File: config.mk
export PLATFORM = ihp-sg13g2
export DESIGN_NAME = truth_table_sweeper_flat
export DESIGN_NICKNAME = d
export VERILOG_FILES = /design/src/rtl/truth_table_sweeper_pkg.sv /design/src/rtl/truth_table_sweeper_if.sv /design/src/rtl/truth_table_sweeper_settle_timer.sv /design/src/rtl/truth_table_sweeper.sv /design/src/flat_wrapper.sv
export SDC_FILE = /design/constraint.sdc
export NUM_CORES = 1
export LEC_CHECK = 0
export ABC_AREA = 1
export BUFFER_PORTS_ARGS = -buffer_cell sg13g2_buf_2
export CORE_AREA = 22 22 92 95
export DETAILED_ROUTE_END_ITERATION = 10
export DIE_AREA = 0 0 114 117
export SLEW_MARGIN = 20
export SYNTH_ARGS = -nofsm -noshare
export SYNTH_HDL_FRONTEND = slang
export SYNTH_SLANG_ARGS = --single-unit
File: constraint.sdc
create_clock -name clk -period 1.1 [get_ports clk]
set_clock_uncertainty 0.2 [all_clocks]
set_input_delay 0.11 -clock clk [delete_from_list [all_inputs] [get_ports clk]]
set_output_delay 0.11 -clock clk [all_outputs]
set_load 0.02 [all_outputs]
File: src/rtl/truth_table_sweeper_pkg.sv
// Shared definitions for the truth-table sweeper: FSM encoding and width helpers.
package truth_table_sweeper_pkg;

    typedef enum logic [1:0] {
        ST_IDLE   = 2'd0,
        ST_SETTLE = 2'd1,
        ST_SAMPLE = 2'd2,
        ST_DONE   = 2'd3
    } sweep_state_e;

    localparam int N_IN_MIN = 1;
    localparam int N_IN_MAX = 6;

    function automatic int clog2(input int value);
        int result;
        result = 0;
        while ((1 << result) < value) begin
            result++;
        end
        return result;
    endfunction

    // Counter width that never collapses to zero bits.
    function automatic int cnt_width(input int max_count);
        int w;
        w = clog2(max_count + 1);
        return (w < 1) ? 1 : w;
    endfunction

endpackage

File: src/rtl/truth_table_sweeper_if.sv
// Control/status and DUT-facing signals of the sweeper; slave = sweeper side.
interface truth_table_sweeper_if #(
    parameter int N_IN = 3
) ();
    localparam int TW = 1 << N_IN;

    logic            start;
    logic            abort;
    logic            f_in;
    logic [N_IN-1:0] a_out;
    logic            busy;
    logic            done;
    logic            pass;
    logic [TW-1:0]   truth_tbl;
    logic [N_IN-1:0] first_fail;

    modport master (
        output start, abort, f_in,
        input  a_out, busy, done, pass, truth_tbl, first_fail
    );

    modport slave (
        input  start, abort, f_in,
        output a_out, busy, done, pass, truth_tbl, first_fail
    );
endinterface

File: src/rtl/truth_table_sweeper_settle_timer.sv
// Loadable down-counter timing how long each code is held before sampling.
module truth_table_sweeper_settle_timer
    import truth_table_sweeper_pkg::*;
#(
    parameter int SETTLE_CYC = 2
) (
    input  logic clk,
    input  logic rst_n,
    input  logic load,
    output logic expire
);
    localparam int              CW     = cnt_width(SETTLE_CYC);
    localparam logic [CW-1:0]   RELOAD = CW'(SETTLE_CYC - 1);

    logic [CW-1:0] cnt_q;
    logic [CW-1:0] cnt_d;

    // Held at the reload value while not settling, so the first settle cycle sees it.
    always_comb begin
        cnt_d = cnt_q;
        if (load) begin
            cnt_d = RELOAD;
        end else if (cnt_q != '0) begin
            cnt_d = cnt_q - 1'b1;
        end
    end

    always_ff @(posedge clk or negedge rst_n) begin
        if (!rst_n) begin
            cnt_q <= '0;
        end else begin
            cnt_q <= cnt_d;
        end
    end

    assign expire = (cnt_q == '0);

endmodule

File: src/rtl/truth_table_sweeper.sv
// Drives every input code into a small gate block, captures its truth table and grades it.
module truth_table_sweeper
    import truth_table_sweeper_pkg::*;
#(
    parameter int                   N_IN        = 3,
    parameter int                   SETTLE_CYC  = 2,
    parameter logic [(1<<N_IN)-1:0] EXPECTED_TT = 8'h80
) (
    input  logic                 clk,
    input  logic                 rst_n,
    truth_table_sweeper_if.slave sw
);
    localparam int              TW       = 1 << N_IN;
    localparam logic [N_IN-1:0] LAST_IDX = '1;
    localparam sweep_state_e    ENTRY_ST = (SETTLE_CYC == 0) ? ST_SAMPLE : ST_SETTLE;

    sweep_state_e    state_q, state_d;
    logic [N_IN-1:0] idx_q, idx_d;
    logic [TW-1:0]   tbl_q, tbl_d;
    logic            pass_q, pass_d;
    logic [N_IN-1:0] ff_q, ff_d;

    logic            settle_expire;
    logic [TW-1:0]   cap_tbl;
    logic [TW-1:0]   miss;
    logic [N_IN-1:0] miss_idx;

    generate
        if (SETTLE_CYC > 0) begin : g_timer
            logic settle_load;
            assign settle_load = (state_q != ST_SETTLE);

            truth_table_sweeper_settle_timer #(
                .SETTLE_CYC (SETTLE_CYC)
            ) u_timer (
                .clk    (clk),
                .rst_n  (rst_n),
                .load   (settle_load),
                .expire (settle_expire)
            );
        end else begin : g_no_timer
            assign settle_expire = 1'b1;
        end
    endgenerate

    // Table as it would look after capturing f_in at the current index.
    generate
        for (genvar gi = 0; gi < TW; gi++) begin : g_cap
            assign cap_tbl[gi] = (idx_q == N_IN'(gi)) ? sw.f_in : tbl_q[gi];
        end
    endgenerate

    assign miss = cap_tbl ^ EXPECTED_TT;

    always_comb begin
        miss_idx = '0;
        for (int k = TW - 1; k >= 0; k--) begin
            if (miss[k]) begin
                miss_idx = N_IN'(k);
            end
        end
    end

    always_comb begin
        state_d = state_q;
        idx_d   = idx_q;
        tbl_d   = tbl_q;
        pass_d  = pass_q;
        ff_d    = ff_q;

        unique case (state_q)
            ST_IDLE, ST_DONE: begin
                if (state_q == ST_DONE) begin
                    state_d = ST_IDLE;
                end
                if (sw.start && !sw.abort) begin
                    state_d = ENTRY_ST;
                    idx_d   = '0;
                    tbl_d   = '0;
                    pass_d  = 1'b0;
                    ff_d    = '0;
                end
            end
            ST_SETTLE: begin
                if (sw.abort) begin
                    state_d = ST_IDLE;
                    idx_d   = '0;
                    pass_d  = 1'b0;
                end else if (settle_expire) begin
                    state_d = ST_SAMPLE;
                end
            end
            ST_SAMPLE: begin
                // Abort beats both the capture and completion on the final code.
                if (sw.abort) begin
                    state_d = ST_IDLE;
                    idx_d   = '0;
                    pass_d  = 1'b0;
                end else begin
                    tbl_d = cap_tbl;
                    if (idx_q == LAST_IDX) begin
                        state_d = ST_DONE;
                        pass_d  = (miss == '0);
                        ff_d    = miss_idx;
                    end else begin
                        state_d = ENTRY_ST;
                        idx_d   = idx_q + 1'b1;
                    end
                end
            end
        endcase
    end

    always_ff @(posedge clk or negedge rst_n) begin
        if (!rst_n) begin
            state_q <= ST_IDLE;
            idx_q   <= '0;
            tbl_q   <= '0;
            pass_q  <= 1'b0;
            ff_q    <= '0;
        end else begin
            state_q <= state_d;
            idx_q   <= idx_d;
            tbl_q   <= tbl_d;
            pass_q  <= pass_d;
            ff_q    <= ff_d;
        end
    end

    assign sw.a_out      = idx_q;
    assign sw.busy       = (state_q == ST_SETTLE) || (state_q == ST_SAMPLE);
    assign sw.done       = (state_q == ST_DONE);
    assign sw.pass       = pass_q;
    assign sw.truth_tbl  = tbl_q;
    assign sw.first_fail = ff_q;

endmodule
File: src/flat_wrapper.sv
// flat-port wrapper written by rule: the top's interface ports become plain ports
module truth_table_sweeper_flat import truth_table_sweeper_pkg::*;
#(
    parameter int                   N_IN        = 3,
    parameter int                   SETTLE_CYC  = 2,
    parameter logic [(1<<N_IN)-1:0] EXPECTED_TT = 8'h80
)
  (clk, rst_n, sw_start, sw_abort, sw_f_in, sw_a_out, sw_busy, sw_done, sw_pass, sw_truth_tbl, sw_first_fail);
  truth_table_sweeper_if #(.N_IN(N_IN)) sw_i ();
  input  logic clk;
  input  logic rst_n;
  input wire logic [$bits(sw_i.start)-1:0] sw_start;
  input wire logic [$bits(sw_i.abort)-1:0] sw_abort;
  input wire logic [$bits(sw_i.f_in)-1:0] sw_f_in;
  output wire logic [$bits(sw_i.a_out)-1:0] sw_a_out;
  output wire logic [$bits(sw_i.busy)-1:0] sw_busy;
  output wire logic [$bits(sw_i.done)-1:0] sw_done;
  output wire logic [$bits(sw_i.pass)-1:0] sw_pass;
  output wire logic [$bits(sw_i.truth_tbl)-1:0] sw_truth_tbl;
  output wire logic [$bits(sw_i.first_fail)-1:0] sw_first_fail;
  assign sw_i.start = sw_start;
  assign sw_i.abort = sw_abort;
  assign sw_i.f_in = sw_f_in;
  assign sw_a_out = sw_i.a_out;
  assign sw_busy = sw_i.busy;
  assign sw_done = sw_i.done;
  assign sw_pass = sw_i.pass;
  assign sw_truth_tbl = sw_i.truth_tbl;
  assign sw_first_fail = sw_i.first_fail;
  truth_table_sweeper #(.N_IN(N_IN), .SETTLE_CYC(SETTLE_CYC), .EXPECTED_TT(EXPECTED_TT)) u_core (.clk(clk), .rst_n(rst_n), .sw(sw_i));
endmodule
After elaboration in Yosys (flattened, before gate mapping). Index checks and enable logic that the tools add are counted. W data, S select, Z words.

$add $sub $neg: 2. Multiply operators: 0. Divide/modulo/power cells: 0. Magnitude comparators: 0. Equality and inequality tests: 19. Shift-type cells: 0. Multiplexer cells: 41. Bitwise logic cells: 1. Reduce and logical (&&, ||, !) cells: 16.

Operator list (number): $mux W3 (14); $mux W2 (8); $mux W8 (2); $pmux W8 S2 (1); $eq A3 B3 Y1 const B (4); $mux W1 (12); $pmux W3 S3 (1); $reduce_and A3 Y1 (3); $logic_not A8 Y1 (1); $eq A3 B2 Y1 const B (2); $ne A2 B1 Y1 const B (3); $ne A3 B2 Y1 const B (2); $ne A3 B3 Y1 const B (2); $pmux W2 S3 (1); $pmux W3 S2 (1); $reduce_bool A2 Y1 (3); $eq A2 B2 Y1 const B (2); $logic_not A2 Y1 (2); $ne A2 B2 Y1 const B (2); $reduce_and A4 Y1 (1); $add A3 B1 Y3 const B (1); $eq A3 B1 Y1 const B (1); $logic_not A3 Y1 (1); $pmux W1 S3 (1); other kinds (8) (8).

Bits in registers: 19. Bits in latches: 0. RAM bits: 0. Memory bits (read-only): 0. Output and inout port bits: 17. Word-level logic and storage cells: 85. Memories: 0.

Depth between registers and ports, before layout. Gate-level depths: netlist of run 1.

Depth in word-level cells: 13. Gate-level depth with buffers: 12. Mapped depth without buffers: 12.

Modules after synthesis. Synthesis of run 1 repeated with hierarchy kept, for this count alone.

Cell total of the unflattened synthesis: 142. Area, all modules: 2050.2 um^2.

Modules (own cells, without submodules): truth_table_sweeper (times used 1, cells each 133, area an instance 1888.8 um^2, sequential area each 832.8 um^2); truth_table_sweeper_settle_timer (times used 1, cells each 9, area an instance 161.5 um^2, sequential area each 98.0 um^2).

Least setup slack after synthesis of run 1. OpenSTA, ideal clock, no wires.

Path kind: reg-to-reg. Start: register u_core.idx_q[0], in the netlist u_core.sw.a_out[0]. End: register u_core.pass_q, in the netlist u_core.sw.pass. Setup time: 0.117 ns. Data arrival time: 0.924 ns. Slack: -0.141 ns. Stages on the path, launching flop included: 8. Path buffers: 0. Cells stage by stage: dfrbpq_1 > nand3_1 > nand2_1 > nand2_1 > a21oi_1 > nand2_1 > nor3_2 > nand2b_1.

Word-level cells in the longest chain between the ends: 7.

RTL lines: start, declared (RTL line truth_table_sweeper.sv:18) `logic [N_IN-1:0] idx_q, idx_d;`; start signal, assigned (RTL line truth_table_sweeper.sv:123) `idx_q <= idx_d;`; $eq A3 B3 Y1 (RTL line truth_table_sweeper.sv:49, truth_table_sweeper.sv:101); $mux W1 (RTL line truth_table_sweeper.sv:49) `assign cap_tbl[gi] = (idx_q == N_IN'(gi)) ? sw.f_in : tbl_q[gi];`; $not A1 Y1 (no source line); $logic_not A8 Y1 (RTL line truth_table_sweeper.sv:103) `pass_d = (miss == '0);`; $mux W1 (RTL line truth_table_sweeper.sv:101) `if (idx_q == LAST_IDX) begin`; $mux W1 (RTL line truth_table_sweeper.sv:95) `if (sw.abort) begin`; $pmux W1 S3 (RTL line truth_table_sweeper.sv:71) `unique case (state_q)`; end signal, assigned (RTL line truth_table_sweeper.sv:125) `pass_q <= pass_d;`; end, declared (RTL line truth_table_sweeper.sv:20) `logic pass_q, pass_d;`.

Parallel ways exist; a longest one is shown, timed or not. The select of a mux whose other input is x is not followed. A chain may end at the register's enable or synchronous reset.

Final worst setup path of run 1.
Start: register u_core.idx_q[1], in the netlist u_core.sw.a_out[1]. End: register u_core.ff_q[0], in the netlist u_core.sw.first_fail[0].

Word-level cells in the longest chain between the ends: 13.

RTL lines: $eq A3 B3 Y1 (RTL line truth_table_sweeper.sv:49, truth_table_sweeper.sv:101); $mux W1 (RTL line truth_table_sweeper.sv:49); $mux W3 (8 in a row) (RTL line truth_table_sweeper.sv:58) `if (miss[k]) begin`; $mux W3 (RTL line truth_table_sweeper.sv:101); $mux W3 (RTL line truth_table_sweeper.sv:95); $pmux W3 S2 (RTL line truth_table_sweeper.sv:71); end signal, assigned (RTL line truth_table_sweeper.sv:120) `ff_q <= '0;`; end signal, assigned (RTL line truth_table_sweeper.sv:126) `ff_q <= ff_d;`; end, declared (RTL line truth_table_sweeper.sv:21) `logic [N_IN-1:0] ff_q, ff_d;`.

Parallel ways exist; a longest one is shown, timed or not. The select of a mux whose other input is x is not followed.

==> results by group, run 1 <==
Power and ir drop
  – Comb power frac: 0.205
  – Sequential power share: 0.588
  – Power density over the cells: ~630 mW/mm2
  – Switch share: 0.233
  – Peak supply drop: 5.49 mV
  – Psw: roughly 410 uW
  – Leak Pwr: 0.154 uW
  – Cell Int Power: 1340 uW
  – Clock Power Share: 0.207
  – Total power: 1750 uW

Global routing
  – Top Usage Layer GRT: Metal2
  – First-pass GRT wire length: 6.77 mm
  – Antenna violations before repair: 0
  – Grt Metal4 use: 0
  – Overflow after GRT: 0
  – Vias in the first global route: 1117
  – Largest net degree at the start of global routing: 9
  – Gr usage total: 0.0465
  – Metal2 usage: 0.119
  – Routing usage on Metal3: 0.0724

Synthesis
  – Dominant cell type by area after synthesis: dfrbpq_1
  – Synth Instances: 136
  – Post-synth top area share: 0.497
  – Yosys cell types: 18
  – Post-Synthesis Cell Area: ~0.0019 mm2
  – Synth area leaders: dfrbpq_1, nand2_1, o21ai_1
  – Synthesized area per cell: 13.8 um2
  – Ys Warns: 1
  – Synth Net Count: 141
  – Synth Register Bits: 19
  – Sequential area share after synthesis: 0.497

STA
  – Final Max Tran Viols: 0
  – Final Worst Setup Slack: -0.120 ns
  – FMAX: 820 MHz
  – Slew headroom: 0.937
  – Fin crit share: 1.11
  – Worst-Margin Slew: 0.158 ns
  – Final setup vio count: 8
  – Pins over their fanout limit: 0
  – Fin crit period: 1.22 ns
  – RSZ-0062 raised after global routing: true
  – Setup tns final: -0.533 ns
  – Endpoints failing hold: 0

Setup path
  – Critical Path RT: 0.97 ns
  – Most common cell on crit path: nand2_1
  – Crit-path max FO: 6
  – Reg2reg setup slack: -0.12 ns
  – Cell Chain, Critical Path: inv_4 > nand3_1 > nor2_2 > a21oi_2 > buf_2 > nand2_1 > nand2_1 > nand2_1 > nand2_1 > nand2_1 > nand2_1
  – Crit path DAT: 1.09 ns
  – Max stage delay on crit path: roughly 0.22 ns
  – CP Launch Type: register
  – Slowest CP cell: dfrbpq_2
  – Setup CP Type: reg -> reg
  – Setup crit end kind: register

Worst hold path
  – Hold WC Path Type: in -> reg

Cells and area
  – Area Overhead vs Synth: 48.0%
  – Storage cell area: 940 um2
  – Number of nets in the layout: 224
  – ANT cells: 0
  – Area of the multi-input gates: 918 um2
  – Filler instances: about 300
  – Layout cell share with drive strength beyond 1: 0.395

Drt
  – Routed WL per cell: 19.7 um
  – Starting DRT DRC Count: ~60
  – WL final: 4.34 mm
  – DRC Markers: 0
  – Vias per cell: 5.14
  – 1st-pass router iterations: 4
  – WL Metal3: 1.85 mm
  – Metal2 wire length: between 2 and 2.5 mm
  – DR WL Metal4: 65 um
  – Via count: 1130
  – Routed Antenna Nets: 0

Clocking
  – TritonCTS clock tree: built
  – Clock Tree Buf Depth: 2
  – H-Tree Level Count: 2
  – Worst-skew pair later-pin latency: 0.19 ns
  – Clk sinks: 19
  – Clk root buf: buf_4
  – CTS clock-pin slew for the worst setup and hold paths: 0.04 ns
  – CTS Buf Count: 5

Floorplan
  – DIE AREA: 0.0133 mm2
  – Initial core utilization: 0.375
  – Placement Rows: 19
  – Die width: around 110 um
  – Die height: 117 um
  – # Taps: 0
  – Core footprint: 0.00500 mm2
  – Io pins: 22

Run
  – Max Cap Viol: 0

Place
  – Port buffer count: 21
  – Routability Congestion: around 0.49
  – HPWL Detailed: 3.16 mm

Run status
  – Violated checks: negative setup slack
  – Status: finished, violations left
kinds of logic (layout without fill, tap and decap cells):
family | Yosys count | after routing | synth area share
compound gates | 27 | 27 | 0.137
flops | 19 | 19 | 0.497
buf+inv | 21 | 105 | 0.0727
simple gates | 69 | 69 | 0.294
registers in the layout (all words and copies together) (netlist names):
signal and count:
u_core.g_timer.u_timer.cnt_q 2, u_core.state_q 2, u_core.sw.truth_tbl 8, u_core.sw.pass 1
u_core.sw.first_fail 3, u_core.sw.a_out 3
power groups by stage:
| stage | combinational, uW | sequential (uW) | clock, uW |
|---|---|---|---|
| finish | 359 | 1030 | 363 |
| global route | 395 | 1030 | 388 |
| CTS | 308 | 1030 | 367 |
| detailed placement | 265 | 1040 | 0 |
| global placement | 263 | 1040 | 0 |
| floorplan | 125 | 1050 | 0 |
final timing paths:
| check | to | startpoint | cells past startpoint |
|---|---|---|---|
| worst max-delay path | u_core.sw.first_fail[0]$_DFFE_PN0P_ | u_core.sw.a_out[1]$_DFFE_PN0P_ | 11 |
| worst min register to register | u_core.sw.first_fail[1]$_DFFE_PN0P_ | u_core.sw.first_fail[1]$_DFFE_PN0P_ | 2 |
| max in group asynchronous | u_core.state_q[1]$_DFFE_PN0P_ | rst_n | 3 |
| worst min-delay path | u_core.sw.truth_tbl[0]$_DFFE_PN0P_ | sw_abort | 5 |
| min in group asynchronous | u_core.sw.truth_tbl[5]$_DFFE_PN0P_ | rst_n | 2 |
| worst max register to register | u_core.sw.first_fail[0]$_DFFE_PN0P_ | u_core.sw.a_out[1]$_DFFE_PN0P_ | 11 |
cell usage after synthesis:
| library cell | instances |
|---|---|
| inv_4 | 2 |
| a21o_1 | 1 |
| nor2_1 | 14 |
| nor3_2 | 1 |
| nor2_2 | 4 |
| nand3_1 | 9 |
| buf_2 | 1 |
| inv_1 | 14 |
| a221oi_1 | 1 |
| inv_2 | 4 |
| a21oi_1 | 11 |
| nor3_1 | 1 |
| nor2b_1 | 1 |
| a22oi_1 | 1 |
| o21ai_1 | 13 |
| dfrbpq_1 | 19 |
| nand2b_1 | 3 |
| nand2_1 | 36 |
worst max-delay path, delay by kind of cell, from the launching register on:
kind / cells / cell delay (ns)
and+or+nand+nor: 8 / 0.52
AOI/OAI and AO/OA: 1 / 0.04
DFF: 1 / 0.22
buffers and inverters: 2 / 0.14
layer usage:
| metal | part of all wire | vias to the layer above |
|---|---|---|
| Metal5 | 0 | - |
| Metal3 | 0.43 | 20 |
| Metal4 | 0.015 | 0 |
| Metal1 | - | 614 |
| Metal2 | 0.56 | 496 |
area by class of cell:
type,count,share of cell area
clock buffer,7,0.0314
multi-input combinational,96,0.331
timing repair buffer,77,0.244
inverter,20,0.0517
clock inverter,1,0.00196
sequential,19,0.339
cells in the final DEF (no fill, tap or decap):
master,count
buf_1,42
buf_2,32
nand2_1,23
dfrbpq_1,14
nand2_2,13
o21ai_1,13
nor2_2,10
inv_1,10
nand3_1,9
nor2_1,8
a21oi_2,8
inv_2,7
buf_4,5
dfrbpq_2,5
inv_4,4
a21oi_1,3
nand2b_1,3
dlygate4sd3_1,3
buf_8,2
nor2b_1,1
a21o_1,1
a221oi_1,1
a22oi_1,1
nor3_2,1
nor3_1,1
repair_timing:
item	in CTS	in global routing
resized for setup	9	25
hold buffers	3	0
endpoints found under the hold margin	4	0
endpoints found under the setup margin	13	17
setup buffers	15	7
pin swaps	16	19
metrics by stage:
step,util,instances,hold slack [ns],setup WS [ns],area [um2]
floorplan,-,136,0.00701,-0.0288,1930
global placement,0.474,190,0.0723,-0.0943,2370
detailed placement,0.474,190,0.0797,-0.122,2370
CTS,0.527,214,0.0262,-0.0941,2630
global route,0.554,220,0.0675,-0.230,2770
finish,0.554,220,0.0530,-0.120,2770
(Power assumes the default switching activity.)
==> inputs of run 2 (changes only) <==
--- a/config.mk
+++ b/config.mk
@@ -10,6 +10,7 @@
 export CORE_AREA = 22 22 92 95
 export DETAILED_ROUTE_END_ITERATION = 10
 export DIE_AREA = 0 0 114 117
+export MAX_ROUTING_LAYER = Metal4
 export SLEW_MARGIN = 20
 export SYNTH_ARGS = -nofsm -noshare
 export SYNTH_HDL_FRONTEND = slang
==> constraint.sdc (replaced) <==
create_clock -name clk -period 1.5 [get_ports clk]
set_clock_uncertainty 0.2 [all_clocks]
set_input_delay 0.15 -clock clk [delete_from_list [all_inputs] [get_ports clk]]
set_output_delay 0.15 -clock clk [all_outputs]
set_load 0.02 [all_outputs]
==> run 2 against run 1 <==
Net effect:
- the run now ends clean
- highest routed layer unchanged
- setup slack improved by 0.28 ns
- die area did not move
- via count fell by 17%
- register-to-register slack improved by 0.28 ns
- maximum frequency fell by 9.1%
- combinational power fell by 57%
- sequential share of layout area rose by 8.8 points
- non-clock buffer count fell by 51
==> results by group, run 2 (synthesis results as in run 1) <==
STA
  – Final Max Tran Viols: 0 (unchanged)
  – Pins over their fanout limit: 0 (unchanged)
  – Fin crit period: 1.34 ns (+0.121 ns)
  – RSZ-0062 raised after global routing: false
  – Endpoints failing hold: 0 (unchanged)
  – Fin crit share: 0.894 (-0.215)
  – Fin Hold WS: 0.0146 ns (-0.0384 ns)
  – Final setup vio count: 0 (-8)
  – Slew headroom: 0.910 (-0.0265)
  – Setup tns final: 0 ns (+0.533 ns)
  – FMAX: 745 MHz (-9.1%)
  – Worst-Margin Slew: 0.225 ns (+0.0664 ns)

Place
  – HPWL Detailed: 2.82 mm (-11%)
  – Port buffer count: 21 (unchanged)
  – Cells after DPL: 160 (-16%)
  – Routability Congestion: 0.601 (+23%)

Clocking
  – Worst-skew pair later-pin latency: 0.19 ns (about the same)
  – Clk sinks: 19 (unchanged)
  – CTS clock-pin slew for the worst setup and hold paths: 0.04 ns (about the same)
  – H-Tree Level Count: 2 (unchanged)
  – TritonCTS clock tree: built
  – Post-CTS Setup Bufs: 0 (-15)
  – Clock Tree Buf Depth: 2 (unchanged)
  – CTS Buf Count: 5 (unchanged)
  – Clk root buf: buf_4

Global routing
  – Overflow after GRT: 0 (unchanged)
  – Largest net degree at the start of global routing: 9 (unchanged)
  – Antenna violations before repair: 0 (unchanged)
  – Vias in the first global route: 973 (-13%)
  – Gr usage total: 0.0551 (+0.00860)
  – First-pass GRT wire length: 5.66 mm (-16%)

Floorplan
  – Die height: 117 um (unchanged)
  – # Taps: 0 (unchanged)
  – Die width: 114 um (unchanged)
  – Initial core utilization: 0.375 (unchanged)
  – Io pins: 22 (unchanged)
  – Placement Rows: 19 (unchanged)
  – Core footprint: 0.00500 mm2 (unchanged)
  – DIE AREA: 0.0133 mm2 (unchanged)

Power and ir drop
  – Total power: 1140 uW (-35%)
  – Clock Power Share: 0.206 (about the same)
  – Comb power frac: 0.136 (-0.069)
  – Switch share: 0.211 (-0.0225)
  – Peak supply drop: 2.69 mV (-51%)
  – Leak Pwr: 0.182 uW (+18%)
  – Sequential power share: 0.657 (+0.069)
  – Power density over the cells: 524 mW/mm2 (-17%)
  – Psw: 240 uW (-41%)
  – Cell Int Power: 899 uW (-33%)

Cells and area
  – Number of nets in the layout: 173 (-23%)
  – Post-route insts no fill: 167 (-24%)
  – Final core occ: 0.436 (-0.119)
  – Commonest non-fill, non-tap cell in the layout: nand2_1
  – Area Overhead vs Synth: 16.3%
  – Layout cell share with drive strength beyond 1: 0.222 (-0.174)
  – Most frequent cells in the layout: nand2_1, buf_2, dfrbpq_1
  – ANT cells: 0 (unchanged)
  – Largest register FFs: 8 (unchanged)

Drt
  – 1st-pass router iterations: 4 (unchanged)
  – Via count: 937 (-17%)
  – DRC Markers: 0 (unchanged)
  – Routed WL per cell: 20.9 um (+5.7%)
  – Routed Antenna Nets: 0 (unchanged)
  – Starting DRT DRC Count: 50 (-15%)
  – WL final: 3.49 mm (-20%)
  – Vias per cell: 5.61 (+9.2%)

Setup path
  – Setup crit end kind: register
  – Setup CP Type: reg -> reg
  – Crit path DAT: 1.21 ns (+0.12 ns)
  – Critical Path RT: 1.37 ns (+0.40 ns)
  – CP Launch Type: register
  – Crit-path max FO: 8 (+2)

Run
  – Max Cap Viol: 0 (unchanged)

Run status
  – Status: complete, no violations

Worst hold path
  – Hold WC Path Type: in -> reg
[run 2: changes by cell type in the layout (fill, tap and decap cells not counted), moves of 8 or more]
| cell | before | now |
|---|---|---|
| nand2_1 | 23 | 36 |
| buf_1 | 42 | 4 |
| buf_2 | 32 | 21 |
| nand2_2 | 13 | 0 |
| a21oi_1 | 3 | 11 |
| a21oi_2 | 8 | 0 |
[run 2: area by class of cell]
| cell class | instances | area, um2 |
|---|---|---|
| sequential | 19 | 931 |
| fill | 339 | 2820 |
| multi-input combinational | 96 | 806 |
| clock inverter | 1 | 5.44 |
| inverter | 20 | 127 |
| clock buffer | 5 | 72.6 |
| timing repair buffer | 26 | 236 |
[run 2: stage by stage]
stage                     instance area [um2]  setup slack (ns)
after CTS                                2180             0.159
after floorplan                          1870             0.259
after detailed placement                 2080             0.165
final                                    2180             0.158
after global placement                   2080             0.189
after global routing                     2180            0.0230
[run 2: path summary, 6_finish.rpt]
path | cells past startpoint | from | slack, ns | end
min in group asynchronous | 2 | rst_n | 0.32 | u_core.sw.truth_tbl[3]$_DFFE_PN0P_
max in group asynchronous | 3 | rst_n | 0.49 | u_core.sw.truth_tbl[0]$_DFFE_PN0P_
min | 4 | sw_abort | 0.01 | u_core.sw.a_out[1]$_DFFE_PN0P_
min reg2reg | 1 | u_core.g_timer.u_timer.cnt_q[0]$_DFFE_PN0P_ | 0.08 | u_core.g_timer.u_timer.cnt_q[0]$_DFFE_PN0P_
max reg2reg | 7 | u_core.sw.a_out[0]$_DFFE_PN0P_ | 0.16 | u_core.sw.pass$_DFFE_PN0P_
max | 7 | u_core.sw.a_out[0]$_DFFE_PN0P_ | 0.16 | u_core.sw.pass$_DFFE_PN0P_
[run 2: power by group through the flow]
| stage | Clock, uW | Combinational [uW] | Sequential [uW] |
|---|---|---|---|
| finish | 235 | 155 | 749 |
| global route | 264 | 175 | 752 |
| CTS | 245 | 158 | 749 |
| detailed placement | 0 | 154 | 757 |
| global placement | 0 | 153 | 756 |
| floorplan | 0 | 89.3 | 764 |
[run 2: critical path: stages (launching register included)]
cell      delay, ns
dfrbpq_1       0.28
nand3_1        0.17
nand2_1        0.06
nand2_1        0.09
a21oi_1        0.13
nand2_1        0.11
nor3_2         0.10
nand2b_1       0.09
[run 2: timing repair]
action	4_1_cts	5_1_grt
hold buffers	1	0
hold endpoints to repair	3	0
setup endpoints to repair	0	0
resized for setup	0	0
[run 2: per-layer routing]
layer / wire (um) / track usage / part of all wire
Metal4: 86 / 0 / 0.025
Metal2: 1870 / 0.100 / 0.53
Metal3: 1530 / 0.0630 / 0.44
Metal5: 0 / - / 0
==> inputs of run 3 (changes only) <==
==> constraint.sdc (replaced) <==
create_clock -name clk -period 1.5 [get_ports clk]
set_clock_uncertainty 0.2 [all_clocks]
set_input_delay 0.3 -clock clk [delete_from_list [all_inputs] [get_ports clk]]
set_output_delay 0.3 -clock clk [all_outputs]
set_load 0.02 [all_outputs]
==> run 3 against run 2 <==
Net effect:
- final area fell by 0.75%
- setup slack got worse by 0.0037 ns
- global-route usage down 0.087 points
- combinational power hardly changed
- count of clock-buffer cells in the layout stayed put
- sequential share of layout area up 0.32 points
- highest routed layer unchanged
==> results by group, run 3 (synthesis results as in run 1) <==
Clocking
  – Clk sinks: 19 (unchanged)
  – CTS clock-pin slew for the worst setup and hold paths: 0.04 ns (about the same)
  – CTS Buf Count: 5 (unchanged)
  – Worst-skew pair later-pin latency: 0.18 ns (about the same)
  – Clk root buf: buf_4
  – Clock Tree Buf Depth: 2 (unchanged)
  – H-Tree Level Count: 2 (unchanged)
  – Post-CTS Setup Bufs: 0 (unchanged)
  – CTS Hold Bufs: 0 (-1)
  – TritonCTS clock tree: built
  – Post-CTS sizing: 0 (unchanged)

Drt
  – WL final: 3.53 mm (+1.1%)
  – Vias per cell: 5.70 (+1.7%)
  – Starting DRT DRC Count: 46 (-8.0%)
  – Routed Antenna Nets: 0 (unchanged)
  – DRC Markers: 0 (unchanged)
  – WL Metal3: 1.54 mm (+0.72%)
  – Top sig layer: Metal4
  – 1st-pass router iterations: 4 (unchanged)
  – DR WL Metal4: 58 um (-33%)
  – Metal2 wire length: 1.92 mm (+3.1%)
  – Routed WL per cell: 21.2 um (+1.8%)
  – Via count: 947 (+1.1%)

Floorplan
  – Die height: 117 um (unchanged)
  – Die width: 114 um (unchanged)
  – Placement Rows: 19 (unchanged)
  – # Taps: 0 (unchanged)
  – Io pins: 22 (unchanged)
  – DIE AREA: 0.0133 mm2 (unchanged)
  – Initial core utilization: 0.375 (unchanged)
  – Core footprint: 0.00500 mm2 (unchanged)

Global routing
  – Largest net degree at the start of global routing: 9 (unchanged)
  – First-pass GRT wire length: 5.64 mm (-0.27%)
  – Vias in the first global route: 977 (+0.41%)
  – Gr usage total: 0.0543 (-0.000868)
  – Antenna violations before repair: 0 (unchanged)
  – Overflow after GRT: 0 (unchanged)

Run status
  – Status: complete, no violations

Place
  – Routability Congestion: 0.601 (about the same)
  – Port buffer count: 21 (unchanged)
  – Cells after DPL: 160 (unchanged)
  – HPWL Detailed: 2.91 mm (+3.2%)

STA
  – Slew headroom: 0.920 (+0.00914)
  – Final Max Tran Viols: 0 (unchanged)
  – Worst-Margin Slew: 0.202 ns (-0.0229 ns)
  – Fin Hold WS: 0.0880 ns (+0.0734 ns)
  – Fin crit period: 1.35 ns (+0.00368 ns)
  – Final setup vio count: 0 (unchanged)
  – Pins over their fanout limit: 0 (unchanged)
  – FMAX: 743 MHz (-0.27%)
  – Setup tns final: 0 ns (unchanged)
  – Endpoints failing hold: 0 (unchanged)
  – RSZ-0062 raised after global routing: false
  – Fin crit share: 0.897 (+0.00245)

Worst hold path
  – Hold WC Path Type: reg -> reg
  – Min-Delay Startpoint: u_core.g_timer.u_timer.cnt_q[0]$_DFFE_PN0P_
  – WHS Endpoint: u_core.g_timer.u_timer.cnt_q[0]$_DFFE_PN0P_
  – Hold path depth: 1 (-3)

Setup path
  – CP top delay family: simple AND/OR/NAND/NOR gates
  – CP bufs+invs: 1 (+1)
  – Setup crit end kind: register
  – Worst r2r src: u_core.sw.a_out[0]$_DFFE_PN0P_
  – Most common cell on crit path: nand2_1
  – Crit-path max FO: 8 (unchanged)
  – Slowest CP cell: dfrbpq_1
  – Setup CP Type: reg -> reg
  – Worst R2R Path Depth: 7 (unchanged)
  – R2R Path End: u_core.sw.first_fail[2]$_DFFE_PN0P_
  – Reg2reg setup slack: 0.15 ns (about the same)
  – CP Launch Type: register
  – Critical Path RT: 1.35 ns (-0.02 ns)
  – Max stage delay on crit path: 0.28 ns (about the same)
  – Cell Chain, Critical Path: nand2_1 > inv_1 > nand2_1 > a21oi_1 > nand2_1 > nand2b_1 > o21ai_1
  – Crit path DAT: 1.20 ns (about the same)

Run
  – Max Cap Viol: 0 (unchanged)

Cells and area
  – Area Overhead vs Synth: 15.4%
  – ANT cells: 0 (unchanged)
  – Post-route insts no fill: 166 (-0.60%)
  – Area of the multi-input gates: 806 um2 (unchanged)
  – Commonest non-fill, non-tap cell in the layout: nand2_1
  – Most frequent cells in the layout: nand2_1, buf_2, dfrbpq_1
  – Filler instances: 322 (-5.0%)
  – Number of nets in the layout: 172 (-0.58%)
  – Layout cell share with drive strength beyond 1: 0.223 (+0.00133)
  – Largest register FFs: 8 (unchanged)
  – Storage cell area: 931 um2 (unchanged)

Power and ir drop
  – Leak Pwr: 0.185 uW (+1.5%)
  – Power density over the cells: 525 mW/mm2 (+0.27%)
  – Total power: 1130 uW (-0.48%)
  – Peak supply drop: 4.81 mV (+79%)
[run 3: cell count changes in the layout (fill, tap and decap cells not counted), sizes merged]
cell / previous run / this run
dlygate4sd3: 1 / 0
[run 3: worst register-to-register path, stage delays in order, from the launching register on]
cell and delay, ns:
dfrbpq_1 0.28, nand2_1 0.11, inv_1 0.06, nand2_1 0.08, a21oi_1 0.15, nand2_1 0.13
nand2b_1 0.11, o21ai_1 0.07
[run 3: report_power, final]
part	switching, uW	internal (uW)
registers	26.7	724
logic	104	49.9
clock network	105	124
[run 3: cell type report]
class,instances,share of cell area
Multi-Input combinational cell,96,0.373
Timing Repair Buffer,25,0.102
Clock buffer,5,0.0336
Inverter,20,0.0588
Sequential cell,19,0.431
Clock inverter,1,0.00252
[run 3: routing by layer]
metal	up-vias	track usage
Metal2	419	0.0952
Metal1	513	-
Metal4	0	0
Metal3	15	0.0647
Metal5	-	-
[run 3: through the flow]
step	util	area [um2]	setup slack [ns]
2_1_floorplan	-	1870	0.259
3_3_place_gp	0.417	2080	0.119
3_5_place_dp	0.417	2080	0.105
4_1_cts	0.432	2160	0.155
5_1_grt	0.432	2160	0.0478
6_report	0.432	2160	0.155
[run 3: worst max-delay path by stage]
stage	slack (ns)	start	cells after the start	to
6_report	0.15	u_core.sw.a_out[0]$_DFFE_PN0P_	7	u_core.sw.first_fail[2]$_DFFE_PN0P_
5_1_grt	0.05	u_core.sw.a_out[0]$_DFFE_PN0P_	7	u_core.sw.pass$_DFFE_PN0P_
4_1_cts	0.15	u_core.sw.a_out[0]$_DFFE_PN0P_	7	u_core.sw.pass$_DFFE_PN0P_
3_5_place_dp	0.11	sw_f_in	9	u_core.sw.pass$_DFFE_PN0P_
3_3_place_gp	0.12	sw_f_in	9	u_core.sw.pass$_DFFE_PN0P_
2_1_floorplan	0.26	u_core.sw.a_out[0]$_DFFE_PN0P_	7	u_core.sw.pass$_DFFE_PN0P_
